==> config.mk <==
export PLATFORM = asap7
export DESIGN_NAME = rr_req_queue
export DESIGN_NICKNAME = d
export VERILOG_FILES = /design/src/rtl/rr_req_queue.sv
export SDC_FILE = /design/constraint.sdc
export NUM_CORES = 1
export LEC_CHECK = 0
export BUFFER_PORTS_ARGS = -buffer_cell BUFx2_ASAP7_75t_R
export CAP_MARGIN = 20
export CORE_ASPECT_RATIO = 1.1
export CORE_MARGIN = 1.5
export CORE_UTILIZATION = 38
export CORNER = TC
export DETAILED_ROUTE_END_ITERATION = 10
export MAX_ROUTING_LAYER = M5
export SETUP_SLACK_MARGIN = 5.0
export SLEW_MARGIN = 15
export SYNTH_ARGS = -nofsm -noshare
export SYNTH_HDL_FRONTEND = slang
export SYNTH_SLANG_ARGS = --single-unit
==> constraint.sdc <==
# times in ps, capacitances in fF
create_clock -name clk -period 360 [get_ports clk]
set_input_delay 36 -clock clk [delete_from_list [all_inputs] [get_ports clk]]
set_output_delay 36 -clock clk [all_outputs]
set_load 2 [all_outputs]
==> src/rtl/rr_req_queue.sv <==
// rr_req_queue: per-source request FIFOs in front of a 4-way round-robin arbiter.
// Each source pushes into its own FIFO; FIFO occupancy drives request_sig, and the
// arbiter's registered one-hot grant pops the granted head into one registered
// valid/ready output channel.
// Optional build macro: RR_REQ_QUEUE_GRANT_CHK_EN enables the sticky grant_err
// protocol checker (grant with multiple bits set, or grant without a prior request).
// Without the macro grant_err is tied low.
module rr_req_queue #(
  parameter int N_REQ  = 4,
  parameter int DATA_W = 8,
  parameter int DEPTH  = 4
) (
  input  logic                       clk,
  input  logic                       rstn,
  input  logic [N_REQ-1:0]           in_valid,
  input  logic [N_REQ*DATA_W-1:0]    in_data,
  output logic [N_REQ-1:0]           in_ready,
  output logic [N_REQ-1:0]           request_sig,
  input  logic [N_REQ-1:0]           grant,
  output logic                       out_valid,
  output logic [DATA_W-1:0]          out_data,
  output logic [$clog2(N_REQ)-1:0]   out_src,
  input  logic                       out_ready,
  output logic                       grant_err
);

  localparam int PTR_W = $clog2(DEPTH);
  localparam int CNT_W = PTR_W + 1;
  localparam int SRC_W = $clog2(N_REQ);
  localparam logic [CNT_W-1:0] FULL_CNT = CNT_W'(DEPTH);

  logic [DATA_W-1:0] mem   [N_REQ][DEPTH];
  logic [PTR_W-1:0]  head  [N_REQ];
  logic [PTR_W-1:0]  tail  [N_REQ];
  logic [CNT_W-1:0]  count [N_REQ];

  logic [N_REQ-1:0]  not_empty;
  logic [N_REQ-1:0]  push;
  logic [N_REQ-1:0]  pop;
  logic              slot_free;
  logic              grant_onehot;
  logic              pop_any;
  logic [SRC_W-1:0]  pop_idx;
  logic [DATA_W-1:0] head_data;

  // Handshake decode: FIFO status, arbiter requests and per-source push/pop enables.
  // A request is only raised when the output register can take a word, so a stalled
  // output never lets the arbiter grant into a blocked slot.
  always_comb begin
    slot_free    = !out_valid || out_ready;
    grant_onehot = (grant != '0) && ((grant & (grant - N_REQ'(1))) == '0);
    for (int i = 0; i < N_REQ; i++) begin
      not_empty[i]   = (count[i] != '0);
      in_ready[i]    = (count[i] != FULL_CNT);
      request_sig[i] = not_empty[i] && slot_free;
      push[i]        = in_valid[i] && in_ready[i];
      pop[i]         = grant[i] && grant_onehot && not_empty[i] && slot_free;
    end
  end

  // Select the popped source and its head entry (at most one pop bit is set).
  always_comb begin
    pop_idx = '0;
    for (int i = 0; i < N_REQ; i++) begin
      if (pop[i]) pop_idx = SRC_W'(i);
    end
    pop_any   = |pop;
    head_data = mem[pop_idx][head[pop_idx]];
  end

  // FIFO storage: payload only, validity is tracked by the pointers and counts.
  always_ff @(posedge clk) begin
    for (int i = 0; i < N_REQ; i++) begin
      if (push[i]) mem[i][tail[i]] <= in_data[i*DATA_W +: DATA_W];
    end
  end

  // FIFO pointers and occupancy; a push and pop on the same FIFO leave count unchanged.
  always_ff @(posedge clk or negedge rstn) begin
    if (!rstn) begin
      for (int i = 0; i < N_REQ; i++) begin
        head[i]  <= '0;
        tail[i]  <= '0;
        count[i] <= '0;
      end
    end else begin
      for (int i = 0; i < N_REQ; i++) begin
        if (push[i]) tail[i] <= tail[i] + PTR_W'(1);
        if (pop[i])  head[i] <= head[i] + PTR_W'(1);
        if (push[i] && !pop[i])      count[i] <= count[i] + CNT_W'(1);
        else if (pop[i] && !push[i]) count[i] <= count[i] - CNT_W'(1);
      end
    end
  end

  // Output register: load on pop, drain when accepted, hold while stalled.
  always_ff @(posedge clk or negedge rstn) begin
    if (!rstn) begin
      out_valid <= 1'b0;
      out_data  <= '0;
      out_src   <= '0;
    end else if (pop_any) begin
      out_valid <= 1'b1;
      out_data  <= head_data;
      out_src   <= pop_idx;
    end else if (out_ready) begin
      out_valid <= 1'b0;
    end
  end

`ifdef RR_REQ_QUEUE_GRANT_CHK_EN
  logic [N_REQ-1:0] req_q;
  logic             grant_multi;
  logic             grant_unreq;

  // A grant is suspicious if it has several bits, or targets an empty FIFO that
  // was not requesting last cycle (the normal one-cycle grant lag is excluded).
  always_comb begin
    grant_multi = ((grant & (grant - N_REQ'(1))) != '0);
    grant_unreq = |(grant & ~not_empty & ~req_q);
  end

  // Remember last cycle's requests and latch the sticky error flag.
  always_ff @(posedge clk or negedge rstn) begin
    if (!rstn) begin
      req_q     <= '0;
      grant_err <= 1'b0;
    end else begin
      req_q <= request_sig;
      if (grant_multi || grant_unreq) grant_err <= 1'b1;
    end
  end
`else
  assign grant_err = 1'b0;
`endif

endmodule
==> run summary, run 1 <==
Status: finished, violations left
Failing checks: negative setup slack
DRT antenna net count: 0
Clock network latency to the later pin of the worst-skew pair: 85 ps
Die height: 21.0 um
Combinational power share: 42.4%
Final min period: 367 ps
Switching power: 1.04 mW
Max Fclk: 2.73 GHz
Die area: 407 sq um
Worst setup path class: flop to flop
Post-synth top area cell: DFFHQNx1
Worst Hold Class: input pin to async pin
DRC viols: 0
Boundary Pins: 63
Peak supply drop: 0.00689 V
Least-Margin Pin Slew: 156 ps
Worst slew margin: 51.2%
GRT Total Usage: 9.90%
Reg2reg setup slack: -7 ps
Synth cell types: 41
Switching share of power: 34.0%
Cell repeated most along the worst path: OR3x1
Max-Cap Viols: 0
Final hold violations: 0
Core footprint: 291 sq um
Dpl ws: -1.97 ps
Area grow syn2layout: 20.5%
# diodes: 0
Top cell type's share of synthesized area: 33.4%
Dpl hpwl: 1870 um
Fill cell count: 1488
Syn Inst Count: 782
Die Width: 19.4 um
Power share of the clock group: 15.1%
Synthesized area: 112 sq um
Starting density of the core: 38.5%
Crit share post-route: 102%
Clk Tree Root Cell: BUFx4
Nature of the critical path startpoint: flop
Crit path DAT: 432 ps
Synth Warn #: 1
Clock transition at path regs: 17 ps
Yosys reg bits: 167
Post-synth top flop: DFFHQNx1
Crit-path cells: AND3x4 > OR3x1 > AO33x2 > AO32x1 > AOI221x1 > BUFx6f > BUFx10 > OR3x1 > AND4x1 > OR3x2
Pre-antenna DRT Iters: 4
Leak: 104 nW
M2 WL: 1040 um
Final non-filler cell total: 1125
H-tree levels: 4
Via Count: 7637
Fraction of registers with async set/reset: 23.4%
Share of cells above drive strength 1: 34.9%
# setup viols final: 8
Drt total wl: 2560 um
Unrepaired setup endpoints after global routing: yes
Crit path buffers/inverters: 2
Sequential Power Share: 42.5%
M4 WL post-DR: 150 um
Commonest non-fill, non-tap cell in the layout: NOR2x1
DR WL M3: 1320 um
Sequential area share after synthesis: 46.6%
Row count: 66
CTS tree: done
Pwr Total: 3.06 mW
Synth Area per Inst: 0.143 sq um
Synth area leaders: DFFHQNx1 (33%), DFFASRHQNx1 (13%), NOR2x1 (12%)
Power Density: 22700 nW/um^2
Crit Path Max Fanout: 8
Largest net degree at the start of global routing: 33
Port-buffer cells: 61
Most frequent cells in the layout: NOR2x1 (153), AO21x1 (135), BUFx2 (130)
Clk buf depth: 2
Crit end category: flop
Nets@finish: 1026
Vias in the first global route: 6928
CTS buffer count: 17
Iteration-0 DRC Markers: 201
Clk sinks: 167
Wirelength per Cell: 2.27 um
Placed Cells incl. Taps: 1017
First-pass GRT wire length: 3820 um
Internal power: 2.02 mW
Crit-path slowest cell: DFFASRHQNx1
Clk_skew: 5.43 ps
CP Data Required Time: 425 ps
GRT overflow: 0
Critical path's top delay family: simple AND/OR/NAND/NOR gates
Largest stage delay, worst path: 64 ps
Fin worst setup slack: -6.71 ps
Via/cell ratio: 6.79
GP Congestion: 0.624
Max-slew violation count: 0
## path summary, 6_finish.rpt
check | startpoint | endpoint | cells after the start
hold / removal | rstn | count[7] | 3
hold reg to reg | mem[2][12] | mem[2][12] | 2
min in group clk | in_valid[2] | tail[3] | 4
max in group asynchronous | rstn | out_data[5] | 4
setup / recovery | count[5] | out_data[5] | 10
setup reg to reg | count[5] | out_data[5] | 10
## cells in the mapped netlist, types with 3 or more instances
library cell / instances
AND2x2: 15
AND3x1: 23
OR2x2: 11
OAI21x1: 8
DFFASRHQNx1: 39
DFFHQNx1: 128
OA22x2: 8
FAx1: 3
XOR2x2: 3
INVx1: 34
OAI22x1: 17
OA222x2: 24
AND4x1: 16
NOR2x1: 153
NAND2x1: 22
OA21x2: 13
OR3x1: 12
BUFx6f: 4
AO32x1: 4
OR3x2: 10
AO21x1: 135
NAND3x1: 3
BUFx2: 50
AOI21x1: 4
XNOR2x2: 21
## layout make-up
type	instances	area [sq um]	share of cell area, %
Clock inverter	12	1.34	0.995
Tie cell	40	1.75	1.30
Tap cell	132	3.85	2.86
Sequential cell	167	52.1	38.7
Inverter	34	1.49	1.10
Multi-Input combinational cell	524	54.3	40.3
Timing Repair Buffer	196	16.0	11.9
Clock buffer	20	3.89	2.89
## routing by layer
| metal | part of all wire (%) | GRT usage [%] |
|---|---|---|
| M7 | 0 | - |
| M6 | 0 | - |
| M5 | 2.0 | 1.84 |
| M4 | 5.9 | 1.46 |
| M3 | 52 | 16.2 |
| M2 | 40 | 17.2 |
## metrics by stage
step | util [%] | TNS (ps) | hold WS, ps | cell area (sq um)
final | 46.4 | -42.6 | 3.29 | 135
after CTS | 46.0 | -32.1 | 0.991 | 134
after detailed placement | 42.5 | -2.26 | 66.8 | 123
after floorplan | - | -150 | 14.8 | 114
after global placement | 42.5 | -1.66 | 66.5 | 123
after global routing | 46.4 | -122 | 1.78 | 135
## what timing repair did
| action | 4_1_cts | 5_1_grt |
|---|---|---|
| gates resized for setup | 2 | 7 |
| pin swaps | 1 | 1 |
| setup endpoints to repair | 8 | 8 |
| hold endpoints to repair | 169 | 1 |
| cloned | 1 | 3 |
| setup buffers | 0 | 4 |
| hold buffers | 67 | 1 |
## worst min-delay path, delay by kind of cell
family	cells	cell delay [ps]
buffers and inverters	3	90
## power by group through the flow
stage	clock network (mW)	logic (mW)	registers, mW
global route	0.488	1.36	1.32
detailed placement	0	1.25	1.32
CTS	0.470	1.27	1.31
floorplan	0	1.05	1.28
finish	0.463	1.30	1.30
global placement	0	1.24	1.33
## cell families (layout without fill, tap and decap cells)
group	Yosys count	after routing	synth area share, %
simple gates	274	274	22.3
compound gates	221	222	21.7
flops	167	167	46.6
buf+inv	90	262	5.26
xor+xnor	25	25	3.60
fa+ha+maj	3	3	0.547
other cells	2	40	0.0782
## flip-flops by register name, summed over array words and instances (netlist names)
name       cells
mem          128
count         12
head           8
out_data       8
tail           8
out_src        2
out_valid      1
Power figures use the tool's default switching activity.
==> run 2: changes to the inputs <==
- SKIP_CTS_REPAIR_TIMING: not set -> 1
- clock period: 360 -> 400 ps (I/O delays scaled with it)
==> run summary, run 2 (synthesis results as in run 1) <==
GP Congestion: 0.594
Max Fclk: 2.59 GHz
Via/cell ratio: 6.90
Crit share post-route: 96.6%
Max-slew violation count: 0
Clock transition at path regs: 17 ps
Nature of the critical path startpoint: flop
Clk sinks: 167
Share of cells above drive strength 1: 31.5%
Area grow syn2layout: 17.1%
Iteration-0 DRC Markers: 152
DRT antenna net count: 0
Starting density of the core: 38.5%
# setup viols final: 0
Critical path's top delay family: simple AND/OR/NAND/NOR gates
Via Count: 7440
Setup TNS: 0 ps
Crit path buffers/inverters: 1
Pre-antenna DRT Iters: 4
Crit-path cells: NOR2x1 > OR3x1 > AO33x2 > AO32x1 > AOI221x1 > BUFx10 > OR2x4 > AND4x1 > OR3x2
CP Data Required Time: 466 ps
Nets@finish: 979
Clk buf depth: 2
Largest net degree at the start of global routing: 40
Row count: 66
Core footprint: 291 sq um
Crit Path Max Fanout: 32
CTS tree: done
Max reg flops: 128
Hold Slack: -1.44 ps
Least-Margin Pin Slew: 199 ps
Worst slew margin: 37.8%
DRC viols: 0
Unrepaired setup endpoints after global routing: no
Dpl hpwl: 1850 um
Crit-path slowest cell: DFFASRHQNx1
Boundary Pins: 63
Final hold violations: 2
Worst setup path class: flop to flop
GRT Total Usage: 9.72%
Max-Cap Viols: 0
Leak: 97.8 nW
Peak supply drop: 0.00699 V
Crit path DAT: 452 ps
Pwr Total: 2.75 mW
Worst Hold Class: input pin to async pin
Die Width: 19.4 um
Largest stage delay, worst path: 74 ps
Final min period: 387 ps
Die height: 21.0 um
Power Density: 21000 nW/um^2
Clock network latency to the later pin of the worst-skew pair: 87 ps
H-tree levels: 4
# diodes: 0
Port-buffer cells: 61
CTS buffer count: 17
Drt total wl: 2540 um
Clk Tree Root Cell: BUFx4
Vias in the first global route: 6412
Failing checks: negative hold slack
Status: finished, violations left
Clk_skew: 6.50 ps
Commonest non-fill, non-tap cell in the layout: NOR2x1
Most frequent cells in the layout: NOR2x1 (153), AO21x1 (135), BUFx2 (132)
Die area: 407 sq um
GRT overflow: 0
First-pass GRT wire length: 3710 um
Crit end category: flop
Wirelength per Cell: 2.36 um
run 2: cell count changes in the layout (fill, tap and decap cells not counted), moves of 2 or more:
cell,change
BUFx2,+2
BUFx24,+4
BUFx3,-38
BUFx6f,-8
BUFx8,-3
INVx5,-2
OR2x4,+2
OR2x6,-2
run 2: path summary, 6_finish.rpt:
check	start	end	slack [ps]	cells past startpoint
max	out_valid	out_data[7]	13	9
min	rstn	tail[4]	-1	2
max reg2reg	out_valid	out_data[7]	13	9
min reg2reg	out_src[0]	out_src[0]	71	2
max in group asynchronous	rstn	tail[3]	346	2
min in group clk	in_data[20]	mem[2][4]	3	3
run 2: routing by layer:
metal / GRT usage (%) / wire length [um] / vias up
M7: - / 0 / -
M6: - / 0 / 0
M5: 1.65 / 45 / 0
M4: 1.97 / 169 / 47
M3: 15.4 / 1300 / 291
M2: 17.2 / 1030 / 4153
M1: - / - / 2949
run 2: final cells by class:
class / instances / area, sq um
fillers: 1443 / 160
clock buffers: 23 / 5.31
inverters: 34 / 1.49
well taps: 132 / 3.85
tie cells: 40 / 1.75
flip-flops and latches: 167 / 52.1
repair buffers: 150 / 11.5
clock inverters: 9 / 1.25
multi-input cells: 523 / 53.8
run 2: where the power goes:
group | total [mW] | switching [mW] | internal, mW
Sequential | 1.17 | 0.219 | 0.952
Combinational | 1.08 | 0.494 | 0.585
Clock | 0.497 | 0.204 | 0.293
run 2: stage by stage:
step / worst slack (ps) / std cells / instance area (sq um) / utilization [%]
after CTS: 15.3 / 1008 / 126 / 43.3
after detailed placement: 21.9 / 976 / 119 / 41.1
final: 13.4 / 1078 / 131 / 45.1
after global placement: 22.1 / 976 / 119 / 41.1
after global routing: 5.05 / 1078 / 131 / 45.1
after floorplan: 9.99 / 820 / 114 / -
